**config.mk**
```make
export PLATFORM = ihp-sg13g2
export DESIGN_NAME = uart_rx_ctrl_param
export DESIGN_NICKNAME = d
export VERILOG_FILES = /design/src/rtl/uart_rx_ctrl_param.sv
export SDC_FILE = /design/constraint.sdc
export NUM_CORES = 1
export LEC_CHECK = 0
export BUFFER_PORTS_ARGS = -buffer_cell sg13g2_buf_2
export CAP_MARGIN = 20
export CORE_ASPECT_RATIO = 2
export CORE_MARGIN = 20
export CORE_UTILIZATION = 35
export DETAILED_ROUTE_END_ITERATION = 6
export GPL_ROUTABILITY_DRIVEN = 0
export PLACE_DENSITY_LB_ADDON = 0.05
export SLEW_MARGIN = 20
export SYNTH_ARGS = -nofsm -noshare
export SYNTH_HDL_FRONTEND = slang
export SYNTH_SLANG_ARGS = --single-unit
```
**constraint.sdc**
```tcl
create_clock -name clock -period 1.44 [get_ports clock]
set_input_delay 0.36 -clock clock [delete_from_list [all_inputs] [get_ports clock]]
set_output_delay 0.36 -clock clock [all_outputs]
set_load 0.05 [all_outputs]
```
**src/rtl/uart_rx_ctrl_param.sv**
```systemverilog
// Purpose: parametrised UART receiver (start confirm, LSB-first data, optional parity, 1/2 stop bits).
// Latency: rx_valid rises 1 clock after the last stop sample (OVERSAMPLE/2 + OVERSAMPLE*bits ticks after start).
// Backpressure: result held until rx_valid && rx_ready; a frame completing while still held is dropped (overrun_err pulse).
//
// Ports:
//   clock, reset     rising-edge clock, synchronous active-high reset
//   rx_en            receiver enable; low aborts an in-progress frame on the next tick
//   sample_tick      oversampling strobe, OVERSAMPLE pulses per bit period
//   rx_in            synchronised serial line, idle high
//   rx_data/rx_valid/rx_ready  received word with valid/ready handshake
//   parity_err, frame_err      status for the word currently in rx_data
//   overrun_err      one-cycle pulse when a completed frame is dropped
//   busy             receiver is inside a frame
module uart_rx_ctrl_param #(
  parameter int DATA_BITS   = 8,
  parameter int OVERSAMPLE  = 16,
  parameter int PARITY_MODE = 1,
  parameter int STOP_BITS   = 1
) (
  input  logic                 clock,
  input  logic                 reset,
  input  logic                 rx_en,
  input  logic                 sample_tick,
  input  logic                 rx_in,
  output logic [DATA_BITS-1:0] rx_data,
  output logic                 rx_valid,
  input  logic                 rx_ready,
  output logic                 parity_err,
  output logic                 frame_err,
  output logic                 overrun_err,
  output logic                 busy
);

  localparam int TW = $clog2(OVERSAMPLE);
  localparam int BW = $clog2(DATA_BITS + 1);
  localparam logic [TW-1:0] HALF_LAST = TW'(OVERSAMPLE / 2 - 1);
  localparam logic [TW-1:0] FULL_LAST = TW'(OVERSAMPLE - 1);
  localparam logic [BW-1:0] DATA_LAST = BW'(DATA_BITS - 1);
  localparam logic [BW-1:0] STOP_LAST = BW'(STOP_BITS - 1);
  localparam logic          ODD_PAR   = (PARITY_MODE == 2);

  typedef enum logic [2:0] {IDLE, START, DATA, PARITY, STOP} state_t;

  state_t               state, state_nx;
  logic [TW-1:0]        tick_cnt;
  logic [BW-1:0]        bit_cnt;
  logic [DATA_BITS-1:0] shreg;
  logic                 par_flag;
  logic                 frm_flag;
  logic                 armed;

  logic abort;      // rx_en dropped mid-frame on a tick
  logic mid_bit;    // tick on which the current bit is sampled
  logic done;       // tick carrying the last stop sample

  // ---------------- state register ----------------
  always_ff @(posedge clock) begin
    if (reset) state <= IDLE;
    else       state <= state_nx;
  end

  // ---------------- next-state logic ----------------
  always_comb begin
    state_nx = state;
    if (sample_tick) begin
      if (state != IDLE && !rx_en) begin
        state_nx = IDLE;
      end else begin
        case (state)
          IDLE:    if (armed && rx_en && !rx_in) state_nx = START;
          START:   if (tick_cnt == HALF_LAST) state_nx = rx_in ? IDLE : DATA;
          DATA:    if (tick_cnt == FULL_LAST && bit_cnt == DATA_LAST)
                     state_nx = (PARITY_MODE != 0) ? PARITY : STOP;
          PARITY:  if (tick_cnt == FULL_LAST) state_nx = STOP;
          STOP:    if (tick_cnt == FULL_LAST && bit_cnt == STOP_LAST) state_nx = IDLE;
          default: state_nx = IDLE;
        endcase
      end
    end
  end

  // ---------------- state-decoded outputs/strobes ----------------
  always_comb begin
    busy    = (state != IDLE);
    abort   = sample_tick && busy && !rx_en;
    mid_bit = sample_tick && rx_en && (tick_cnt == FULL_LAST);
    done    = mid_bit && (state == STOP) && (bit_cnt == STOP_LAST);
  end

  // ---------------- counters and frame datapath ----------------
  always_ff @(posedge clock) begin
    if (reset) begin
      tick_cnt <= '0;
      bit_cnt  <= '0;
      shreg    <= '0;
      par_flag <= 1'b0;
      frm_flag <= 1'b0;
      armed    <= 1'b0;
    end else if (abort) begin
      tick_cnt <= '0;
      bit_cnt  <= '0;
    end else if (sample_tick) begin
      case (state)
        IDLE: begin
          tick_cnt <= '0;
          bit_cnt  <= '0;
          // A line seen high arms the detector; a break after a frame must end first.
          if (rx_in) armed <= 1'b1;
          else if (armed && rx_en) armed <= 1'b0;
        end
        START: begin
          if (tick_cnt == HALF_LAST) begin
            tick_cnt <= '0;
            bit_cnt  <= '0;
            par_flag <= 1'b0;
            frm_flag <= 1'b0;
          end else begin
            tick_cnt <= tick_cnt + 1'b1;
          end
        end
        DATA: begin
          if (mid_bit) begin
            tick_cnt <= '0;
            // Shift in at the top so the first bit ends up at bit 0.
            shreg    <= {rx_in, shreg[DATA_BITS-1:1]};
            bit_cnt  <= (bit_cnt == DATA_LAST) ? '0 : bit_cnt + 1'b1;
          end else begin
            tick_cnt <= tick_cnt + 1'b1;
          end
        end
        PARITY: begin
          if (mid_bit) begin
            tick_cnt <= '0;
            par_flag <= ((^shreg) ^ rx_in) != ODD_PAR;
          end else begin
            tick_cnt <= tick_cnt + 1'b1;
          end
        end
        STOP: begin
          if (mid_bit) begin
            tick_cnt <= '0;
            if (!rx_in) frm_flag <= 1'b1;
            bit_cnt  <= (bit_cnt == STOP_LAST) ? '0 : bit_cnt + 1'b1;
          end else begin
            tick_cnt <= tick_cnt + 1'b1;
          end
        end
        default: begin
          tick_cnt <= '0;
          bit_cnt  <= '0;
        end
      endcase
    end
  end

  // ---------------- output handshake and overrun ----------------
  always_ff @(posedge clock) begin
    if (reset) begin
      rx_data     <= '0;
      rx_valid    <= 1'b0;
      parity_err  <= 1'b0;
      frame_err   <= 1'b0;
      overrun_err <= 1'b0;
    end else begin
      overrun_err <= 1'b0;
      if (rx_valid && rx_ready) rx_valid <= 1'b0;
      if (done) begin
        if (!rx_valid || rx_ready) begin
          rx_data    <= shreg;
          parity_err <= par_flag;
          // The final stop sample has not reached frm_flag yet.
          frame_err  <= frm_flag | ~rx_in;
          rx_valid   <= 1'b1;
        end else begin
          overrun_err <= 1'b1;
        end
      end
    end
  end

endmodule
```
# Word-level counts from Yosys, hierarchy flattened
# Cells that the tools add are included.
dict set report totals {
  output_inout_bits 13
  in_bits 6
  regBits 34
}
dict set report classes {
  eq_ne 17
  n_reduce_logical 33
  muxes 29
  addsub 2
  bitwise_logic 6
}
# operator count
set ops {}
lappend ops {{two-way mux 4 bit} 7}
lappend ops {{two-way mux 3 bit} 6}
lappend ops {{case mux 4 bit (4 select lines)} 1}
lappend ops {{!= test 3 bit, second input constant} 5}
lappend ops {{case mux 3 bit (5 select lines)} 1}
lappend ops {{logical AND 1 bit} 12}
lappend ops {{AND reduction 6 bit} 2}
lappend ops {{two-way mux 1 bit} 10}
lappend ops {{!= test 2 bit, second input constant} 5}
lappend ops {{AND reduction 5 bit} 2}
lappend ops {{adder 4 x 1 -> 4 bit, second input constant} 2}
lappend ops {{== test 4 x 3 -> 1 bit, second input constant} 2}
lappend ops {{case mux 4 bit (2 select lines)} 1}
lappend ops {{AND reduction 4 bit} 2}
lappend ops {{XOR reduction 8 bit} 1}
lappend ops {{== test 3 x 2 -> 1 bit, second input constant} 2}
lappend ops {{nonzero test 2 bit} 3}
lappend ops {{== test 4 bit, second input constant} 1}
lappend ops {{zero test 4 bit} 1}
lappend ops {{inverter 1 bit} 4}
lappend ops {{case mux 1 bit (2 select lines)} 2}
lappend ops {{OR reduction 2 bit} 2}
lappend ops {{== test 3 x 1 -> 1 bit, second input constant} 1}
lappend ops {{== test 3 bit, second input constant} 1}
lappend ops {{other kinds (9)} 11}

# Longest topological paths before layout
# Gate-level depths: netlist of the first run.
dict set report depth {
  depth_word 6
  ltp_mapped 7
  mapped_depth_nobuf 6
}

# Least setup slack after synthesis of the first run
# Ideal clock, no wire load.
dict set report synth_timing {
  path_type {input to register}
  from {in rx_en}
  to {reg frame_err}
  arrival_time_ns 1.234
  setup_slack_ns 0.077
  path_stages 7
  n_path_buf 2
  setup_time_ns 0.129
  path_cell_list {buf_2 -> and2_1 -> nand4_1 -> nor3_2 -> buf_8 -> nor2_2 -> nor3_1}
}
dict set report synth_between {
  elab_chain_cells 5
}
# item line
set synth_rtl {}
lappend synth_rtl {{start: declaration} 22} ;# input logic rx_en,
lappend synth_rtl {{logical AND 1 bit (2 in series)} 86} ;# mid_bit = sample_tick && rx_en && (tick_cnt == FULL_LAST);
lappend synth_rtl {{logical AND 1 bit (2 in series)} 87} ;# done = mid_bit && (state == STOP) && (bit_cnt == STOP_LAST);
lappend synth_rtl {{AND reduction 2 bit (no line)} --}
lappend synth_rtl {{end signal: assignment} 172} ;# frame_err <= frm_flag | ~rx_in;
lappend synth_rtl {{end: declaration} 29} ;# output logic frame_err,
# Every way passes these cells.
# A chain may end at the register's enable or synchronous reset.

# Worst setup path in the final report of the first run
dict set report layout_timing {
  from {reg state[2]}
  to {reg bit_cnt[1]}
}
dict set report layout_between {
  elab_chain_cells 4
}
# item line
set layout_rtl {}
lappend layout_rtl {{start: declaration} 44} ;# state_t state, state_nx;
lappend layout_rtl {{start signal: assignment} 59} ;# else state <= state_nx;
lappend layout_rtl {{branches (longest 4 deep; another with AND reduction 5 bit)} --}
lappend layout_rtl {{end signal: assignment} 126} ;# bit_cnt <= (bit_cnt == DATA_LAST) ? '0 : bit_cnt + 1'b1;
lappend layout_rtl {{end signal: assignment} 143} ;# bit_cnt <= (bit_cnt == STOP_LAST) ? '0 : bit_cnt + 1'b1;
lappend layout_rtl {{end: declaration} 46} ;# logic [BW-1:0] bit_cnt;
# Several ways; the timed one is not identified.

==> results of run 1 <==
-- worst max-delay path: cells and delay by family, from the launching register on --
| family | cells | cell delay, ns |
|---|---|---|
| flops | 1 | 0.25 |
| buf+inv | 2 | 0.32 |
| simple gates | 2 | 0.22 |
| compound gates | 3 | 0.37 |
-- how the worst max path moves through the flow --
stage,slack (ns),end,cells after the start
5_1_grt,0.01,par_flag$_SDFFE_PP0P_,6
2_1_floorplan,0.08,frame_err$_SDFFE_PP0P_,7
6_report,0.14,bit_cnt[1]$_SDFFE_PP0P_,7
4_1_cts,0.05,busy,4
3_3_place_gp,0.03,state[1]$_SDFFE_PP0P_,7
3_5_place_dp,0.04,state[1]$_SDFFE_PP0P_,7
-- flip-flops by register name, summed over array words and instances (netlist names) --
register,flops
tick_cnt,4
frame_err,1
parity_err,1
armed,1
state,3
frm_flag,1
bit_cnt,4
rx_data,8
overrun_err,1
par_flag,1
shreg,8
rx_valid,1
-- routing by layer --
layer / track usage [%] / up-vias / routed length, um
Metal3: 5.53 / 23 / 2100
Metal1: - / 927 / -
Metal4: 0.142 / 0 / 127
Metal5: 0 / - / 0
Metal2: 15.0 / 725 / 4170
-- cell usage after synthesis (all sizes together) --
cell type | instances | area [um^2]
and3 | 1 | 12.7
nand3b | 2 | 25.4
a22oi | 2 | 21.7
a221oi | 2 | 29.0
or4 | 1 | 14.5
nor2b | 9 | 81.6
xor2 | 2 | 29.0
a21o | 7 | 88.9
o21ai | 8 | 72.6
nor4 | 5 | 54.4
mux2 | 4 | 72.6
buf | 10 | 98.0
nor3 | 11 | 114
or2 | 2 | 21.8
nand4 | 2 | 21.8
a21oi | 28 | 254
dfrbpq | 34 | 1670
and4 | 1 | 16.3
nor2 | 12 | 90.7
inv | 7 | 38.1
nand2 | 37 | 269
or3 | 3 | 39.9
xnor2 | 7 | 102
nand2b | 18 | 163
tiehi | 1 | 7.26
nand3 | 6 | 54.4
and2 | 2 | 18.1
-- logic make-up after synthesis --
family          Yosys count
compound gates           47
xor+xnor                  9
buf+inv                  17
flops                    34
mux                       4
other cells               1
simple gates            112
-- layout make-up --
class                           instances  area share (%)
Clock buffer                            9            3.10
Multi-Input combinational cell        172            39.8
Clock inverter                          6           0.775
Inverter                                7           0.947
Sequential cell                        34            39.5
Tie cell                               34            5.86
Timing Repair Buffer                   48            10.0
-- timing repair --
action                     CTS  global route
setup buffers                0             0
setup endpoints to repair    0             1
gates resized for setup      0             2
-- report_power, final --
part            total, W  internal (W)  switching [W]
Sequential       0.00128       0.00128     0.00000255
Clock           0.000481      0.000241       0.000240
Combinational  0.0000768     0.0000263      0.0000505
Total            0.00184       0.00155       0.000293
-- per-stage QoR --
stage,total power [W],hold WS [ns],std cells
3_3_place_gp,0.00137,0.289,295
4_1_cts,0.00186,0.303,310
6_report,0.00184,0.300,310
2_1_floorplan,0.00134,0.274,257
5_1_grt,0.00191,0.319,310
3_5_place_dp,0.00137,0.294,295
==> results.py, run 1 <==
metrics = {
    "sta": {
        "finalSetupTns_ns": 0,
        "drv_slew": 0,
        "grt_setup_unrepaired": "false",
        "finalCriticalPeriod_ns": 1.30,
        "period_share_pct": 90.5,
        "hold_violations": 0,
        "relSlewSlack_pct": 88.8,
        "setup_ws_ns": 0.137,
        "clock.fmax_mhz": 768,
        "setup_viol": 0,
        "fanout_violations": 0,
        "worst_pin_slew_ns": 0.282,
        "finClkSkew_ns": 0.00938,
    },
    "worst_hold_path": {
        "min_to": "parity_err$_SDFFE_PP0P_",
        "hold_depth": 2,
        "hold_class": "flip-flop to flip-flop",
        "hold_path.startpoint": "par_flag$_SDFFE_PP0P_",
    },
    "finish": {
        "final_area_um2": 4210,
        "final_common_cell": "nand2_1",
        "fill_cells": 614,
        "final_cell_mix": "37 x nand2_1, 34 x dfrbpq_1, 34 x tiehi",
        "drive_gt1_share_pct": 13.5,
        "diodes": 0,
        "multiInputGateArea_um2": 1670,
        "postLayoutCoreUtil_pct": 44.2,
        "final_nets": 312,
        "syn_to_final_growth_pct": 21.2,
        "regArea_um2": 1670,
    },
    "pwr": {
        "p_leak_nw": 342,
        "power_density_nw_per_um2": 437,
        "vdd_drop_max_uv": 2720,
    },
    "cts": {
        "htree_levels": 3,
        "clock-sinks": 34,
        "cts_inserted_buffers": 9,
        "cts_hold_buf": 0,
        "path_clk_slew_ns": 0.05,
        "cts_root_buf": "buf_4",
        "cts_tree": "done",
        "clockBufferDepth": 2,
        "clk_latency_ns": 0.23,
    },
    "placed_design": {
        "numPortBuffers": 18,
        "dpl.hpwl_mm": 5.07,
        "pre_cts_ws_ns": 0.0389,
        "postPlaceCellArea_um2": 4040,
    },
    "global_route": {
        "gr-total-overflow": 0,
        "grt_max_degree": 9,
        "antenna_found_initial": 0,
        "grt_pass1_wl_mm": 10.5,
        "grt_pass1_vias": 1658,
        "grtUsageTotal_pct": 4.86,
    },
    "detailed_routing": {
        "dr.first_iter.drc_count": 67,
        "num_vias": 1675,
        "wl_mm": 6.39,
        "drc": 0,
        "routed_via_density": 5.40,
        "wl_per_cell_um": 20.6,
        "dr.pass1.iters": 4,
        "ant_nets": 0,
    },
    "floorplan": {
        "die_height_um": 181,
        "die_w_um": 110,
        "start_util_pct": 36.5,
        "core_area_um2": 9540,
        "dieArea_um2": 20000,
        "fp-row-count": 36,
        "taps": 0,
        "io_pins": 19,
    },
    "yosys": {
        "synth_warnings": 1,
        "netlist_area_um2": 3480,
        "ys_seq_elements": 34,
        "synth_compound_area_share_pct": 13.4,
        "synth.distinct_cells": 33,
        "synthXorXnorAreaFrac_pct": 3.76,
        "seq_area_frac_synth_pct": 47.9,
        "synth_comb_area_leader": "simple AND/OR/NAND/NOR gates",
        "synth_area_per_cell_um2": 15.5,
        "synthMuxAreaShare_pct": 2.09,
        "synth_cells": 224,
        "synth-simple-area-share_pct": 28.7,
    },
    "setup_path": {
        "slowest_delay_ns": 0.25,
        "critical_path_arrival_ns": 1.40,
        "rr_worst_depth": 7,
        "worstSetupPathType": "flip-flop to flip-flop",
        "timing.rr.end": "bit_cnt[1]$_SDFFE_PP0P_",
        "cp_max_fo": 8,
        "rr_startpoint": "state[2]$_SDFFE_PP0P_",
        "crit_slowest_cell": "dfrbpq_1",
        "path_cells": "buf_4 > nor2b_1 > a21o_1 > a221oi_1 > buf_1 > nand4_1 > a21oi_1",
        "endpoint_kind": "flip-flop",
        "start_kind": "flip-flop",
        "required_ns": 1.54,
        "crit_path_start": "state[2]$_SDFFE_PP0P_",
        "reg2reg_slack_ns": 0.14,
    },
    "outcome": {
        "status": "finished, final reports clean",
    },
    "run": {
        "max-cap-violations": 0,
    },
}
Note: power is estimated with default switching activity, not from simulation.
==> run 2, diff against run 1 <==
- PLACE_DENSITY_LB_ADDON: 0.05 -> unset
==> run 2 against run 1 <==
Clock skew fell by 0.0037 ns. Worst hold slack improved by 0.0030 ns. Die area unchanged. Sequential power barely moved. Count of clock-buffer cells in the layout unchanged. Cell count is 0.97% lower. Design area down 0.99%. Critical path type is now flip-flop to primary output.
==> results.py, run 2 (same netlist as run 1, synthesis figures left out) <==
metrics = {
    "cts": {
        "clockBufferDepth": 2,
        "cts_inserted_buffers": 9,
        "htree_levels": 3,
        "cts_root_buf": "buf_4",
        "path_clk_slew_ns": 0.04,
        "clock-sinks": 34,
        "cts_tree": "done",
        "clk_latency_ns": 0.22,
    },
    "sta": {
        "relSlewSlack_pct": 87.8,
        "finClkSkew_ns": 0.00565,
        "hold_violations": 0,
        "period_share_pct": 90.8,
        "drv_slew": 0,
        "finalCriticalPeriod_ns": 1.31,
        "worst_pin_slew_ns": 0.307,
        "finalSetupTns_ns": 0,
        "grt_setup_unrepaired": "false",
        "clock.fmax_mhz": 765,
        "setup_viol": 0,
        "fanout_violations": 0,
    },
    "floorplan": {
        "die_height_um": 181,
        "die_w_um": 110,
        "fp-row-count": 36,
        "start_util_pct": 36.5,
        "io_pins": 19,
        "dieArea_um2": 20000,
        "taps": 0,
        "core_area_um2": 9540,
    },
    "detailed_routing": {
        "drc": 0,
        "dr.first_iter.drc_count": 103,
        "dr.pass1.iters": 4,
        "routed_via_density": 5.42,
        "ant_nets": 0,
        "wl_per_cell_um": 20.4,
        "wl_mm": 6.25,
        "num_vias": 1663,
    },
    "global_route": {
        "grtUsageTotal_pct": 4.65,
        "grt_max_degree": 9,
        "grt_pass1_wl_mm": 10.0,
        "gr-total-overflow": 0,
        "antenna_found_initial": 0,
        "grt_pass1_vias": 1602,
    },
    "worst_hold_path": {
        "hold_class": "flip-flop to flip-flop",
        "hold_depth": 2,
        "min_to": "parity_err$_SDFFE_PP0P_",
        "hold_path.startpoint": "par_flag$_SDFFE_PP0P_",
    },
    "run": {
        "max-cap-violations": 0,
    },
    "setup_path": {
        "crit_slowest_cell": "dfrbpq_1",
        "reg2reg_slack_ns": 0.15,
        "rr_startpoint": "tick_cnt[0]$_SDFFE_PP0P_",
        "rr_worst_depth": 6,
        "path_cells": "buf_2 > nor3_2 > inv_2 > buf_2",
        "timing.rr.end": "state[1]$_SDFFE_PP0P_",
        "worstSetupPathType": "flip-flop to primary output",
        "slowest_delay_ns": 0.21,
        "required_ns": 1.08,
        "crit_path_start": "state[1]$_SDFFE_PP0P_",
        "endpoint_kind": "primary output",
        "critical_path_arrival_ns": 0.95,
        "start_kind": "flip-flop",
        "cpMostUsedCell": "buf_2",
        "cp_max_fo": 8,
    },
    "finish": {
        "syn_to_final_growth_pct": 20.0,
        "final_area_um2": 4170,
        "final_common_cell": "nand2_1",
        "fill_cells": 621,
        "final_cell_mix": "37 x nand2_1, 34 x dfrbpq_1, 34 x tiehi",
        "final_nets": 309,
        "drive_gt1_share_pct": 13.0,
        "largestRegisters": "rx_data: 8 flops, shreg: 8 flops",
        "diodes": 0,
    },
    "pwr": {
        "vdd_drop_max_uv": 6570,
        "power_density_nw_per_um2": 438,
        "total_power_w": 0.00183,
        "p_leak_nw": 343,
    },
    "placed_design": {
        "dpl.hpwl_mm": 4.95,
        "postPlaceCellArea_um2": 3990,
        "numPortBuffers": 18,
    },
    "outcome": {
        "status": "finished, final reports clean",
    },
}
## run 2: changes by cell type in the layout (fill, tap and decap cells not counted), sizes merged
cell | before | now
buf | 57 | 54
## run 2: cell type report
| class | instances | area, um^2 | area share, % |
|---|---|---|---|
| Clock buffer | 9 | 131 | 3.13 |
| Clock inverter | 6 | 32.7 | 0.783 |
| Inverter | 7 | 39.9 | 0.957 |
| Multi-Input combinational cell | 172 | 1670 | 40.1 |
| Sequential cell | 34 | 1670 | 39.9 |
| Tie cell | 34 | 247 | 5.92 |
| Timing Repair Buffer | 45 | 381 | 9.13 |
## run 2: how the worst max path moves through the flow
stage / to / slack (ns) / cells after the start
after floorplan: frame_err$_SDFFE_PP0P_ / 0.08 / 7
after global placement: par_flag$_SDFFE_PP0P_ / 0.02 / 7
after detailed placement: par_flag$_SDFFE_PP0P_ / 0.01 / 7
after CTS: busy / 0.04 / 4
after global routing: state[2]$_SDFFE_PP0P_ / 0.01 / 6
final: busy / 0.13 / 4
## run 2: layer usage
layer	vias up	wire, um	track usage [%]
Metal1	920	-	-
Metal2	704	3910	14.8
Metal3	39	1990	5.08
Metal4	0	357	0
Metal5	-	0	0
## run 2: what timing repair did
item / 4_1_cts / 5_1_grt
setup buffers: 0 / 1
pin swaps: 0 / 1
hold buffers: 0 / 0
gates resized for setup: 1 / 3
gates cloned: 0 / 0
setup endpoints to repair: 1 / 4
## run 2: worst max-delay path: cells and delay by family (launching register included)
family	cells	cell delay [ns]
flops	1	0.21
buf+inv	3	0.37
simple gates	1	0.14
## run 2: power by group
part | total (W) | switching (W) | internal (W)
combinational | 0.0000735 | 0.0000481 | 0.0000254
clock | 0.000471 | 0.000230 | 0.000241
sequential | 0.00128 | 0.00000282 | 0.00128
## run 2: per-stage QoR
step                cells  hold slack [ns]  util [%]  setup WS (ns)
detailed placement    291            0.285      41.8         0.0126
floorplan             257            0.274         -         0.0767
global route          307            0.298      43.7         0.0125
global placement      291            0.285      41.8         0.0222
CTS                   306            0.302      43.6         0.0415
finish                307            0.303      43.7          0.133
==> run 3, diff against run 2 <==
- CORE_MARGIN: 20 -> 24
- clock period: 1.44 -> 1.3 ns (I/O delays scaled with it)
==> run 3 against run 2 <==
Clock power up 11%. Register-to-register slack worse by 0.04 ns. Via count down 0.18%. Global-route usage down 0.43 points. Cell count up 1.6%. Critical endpoint unchanged.
==> results.py, run 3 (same netlist as run 1, synthesis figures left out) <==
metrics = {
    "sta": {
        "period_share_pct": 94.8,
        "fanout_violations": 0,
        "setup_viol": 0,
        "hold_violations": 0,
        "setup_ws_ns": 0.0678,
        "drv_slew": 0,
        "finalSetupTns_ns": 0,
        "worst_pin_slew_ns": 0.265,
        "finClkSkew_ns": 0.00369,
        "clock.fmax_mhz": 812,
        "relSlewSlack_pct": 89.4,
        "finalCriticalPeriod_ns": 1.23,
    },
    "setup_path": {
        "endpoint": "busy",
        "reg2reg_slack_ns": 0.11,
        "required_ns": 0.98,
        "critical_path_arrival_ns": 0.91,
        "start_kind": "flip-flop",
        "crit_path_start": "state[0]$_SDFFE_PP0P_",
        "worstSetupPathType": "flip-flop to primary output",
        "endpoint_kind": "primary output",
        "cp_max_fo": 7,
        "rr_worst_depth": 7,
        "rr_startpoint": "state[0]$_SDFFE_PP0P_",
        "timing.rr.end": "state[2]$_SDFFE_PP0P_",
    },
    "global_route": {
        "gr-total-overflow": 0,
        "antenna_found_initial": 0,
        "grt_pass1_wl_mm": 10.2,
        "grtUsageTotal_pct": 4.22,
        "grt_pass1_vias": 1677,
        "grt_max_degree": 9,
    },
    "detailed_routing": {
        "num_vias": 1660,
        "wl_per_cell_um": 19.8,
        "drc": 0,
        "wl_metal3_mm": 1.89,
        "wl_metal4_um": 406,
        "ant_nets": 0,
        "metal2_length_mm": 3.89,
        "dr.first_iter.drc_count": 76,
        "routed_via_density": 5.32,
        "dr.pass1.iters": 4,
        "wl_mm": 6.19,
    },
    "cts": {
        "path_clk_slew_ns": 0.04,
        "clockBufferDepth": 2,
        "htree_levels": 3,
        "clk_latency_ns": 0.23,
        "cts_root_buf": "buf_4",
        "clock-sinks": 34,
        "cts_inserted_buffers": 9,
        "cts_tree": "done",
    },
    "pwr": {
        "total_power_w": 0.00203,
        "power_density_nw_per_um2": 480,
        "vdd_drop_max_uv": 8530,
        "p_leak_nw": 338,
    },
    "run": {
        "max-cap-violations": 0,
    },
    "finish": {
        "largestRegisters": "rx_data: 8 flops, shreg: 8 flops",
        "postLayoutCoreUtil_pct": 44.3,
        "final_common_cell": "nand2_1",
        "final_nets": 314,
        "drive_gt1_share_pct": 15.7,
        "syn_to_final_growth_pct": 21.7,
        "fill_cells": 627,
        "diodes": 0,
        "final_cells": 312,
        "final_cell_mix": "37 x nand2_1, 34 x tiehi, 29 x dfrbpq_1",
    },
    "floorplan": {
        "fp-row-count": 36,
        "die_w_um": 118,
        "die_height_um": 189,
        "dieArea_um2": 22400,
        "core_area_um2": 9540,
        "start_util_pct": 36.5,
        "io_pins": 19,
        "taps": 0,
    },
    "placed_design": {
        "pre_cts_ws_ns": 0.00521,
        "numPortBuffers": 18,
        "dp.cells": 296,
        "dpl.hpwl_mm": 4.92,
    },
    "outcome": {
        "status": "finished, final reports clean",
    },
    "worst_hold_path": {
        "hold_class": "primary input to flip-flop",
    },
}
[run 3: cell count changes in the layout (fill, tap and decap cells not counted)]
cell | before | now
dfrbpq_2 | 0 | 5
buf_8 | 1 | 0
buf_1 | 23 | 25
nor4_1 | 5 | 4
dfrbpq_1 | 34 | 29
buf_4 | 9 | 11
buf_2 | 21 | 23
nor4_2 | 0 | 1
[run 3: worst min path at each step]
stage	end	from	cells after the start	slack [ns]
final	shreg[0]$_SDFFE_PP0P_	reset	2	0.27
after global routing	shreg[0]$_SDFFE_PP0P_	reset	2	0.26
after CTS	shreg[0]$_SDFFE_PP0P_	reset	2	0.26
after detailed placement	parity_err$_SDFFE_PP0P_	par_flag$_SDFFE_PP0P_	2	0.29
after global placement	parity_err$_SDFFE_PP0P_	par_flag$_SDFFE_PP0P_	2	0.28
after floorplan	parity_err$_SDFFE_PP0P_	par_flag$_SDFFE_PP0P_	2	0.27
[run 3: what timing repair did]
action | in CTS | in global routing
setup buffers | 0 | 1
setup endpoints to repair | 1 | 17
pin swaps | 0 | 4
hold buffers | 0 | 0
hold endpoints to repair | 0 | 0
gates resized for setup | 4 | 9
[run 3: through the flow]
step	hold WS (ns)	cell area, um^2
finish	0.268	4230
detailed placement	0.285	4010
global route	0.256	4230
CTS	0.264	4190
global placement	0.279	4010
floorplan	0.274	3720
[run 3: final cells by class]
cell class / instances / area, um^2 / area share (%)
Multi-Input combinational cell: 172 / 1690 / 39.9
Tie cell: 34 / 247 / 5.83
Inverter: 7 / 39.9 / 0.944
Timing Repair Buffer: 50 / 419 / 9.91
Clock inverter: 6 / 32.7 / 0.772
Sequential cell: 34 / 1670 / 39.6
Clock buffer: 9 / 131 / 3.09
[run 3: where the power goes]
part / switching (W) / internal [W] / total [W]
sequential: 0.00000267 / 0.00142 / 0.00142
clock: 0.000257 / 0.000267 / 0.000524
combinational: 0.0000542 / 0.0000313 / 0.0000855
total: 0.000314 / 0.00172 / 0.00203
[run 3: routing by layer]
layer	up-vias	global-route usage (%)	share of wire (%)
Metal5	-	0	0
Metal4	0	0.540	6.6
Metal3	41	4.57	31
Metal2	685	12.8	63
Metal1	934	-	-
[run 3: worst max-delay path: stages, from the launching register on]
cell	delay [ns]
dfrbpq_1	0.23
buf_1	0.12
nor3_2	0.13
inv_2	0.08
buf_4	0.12
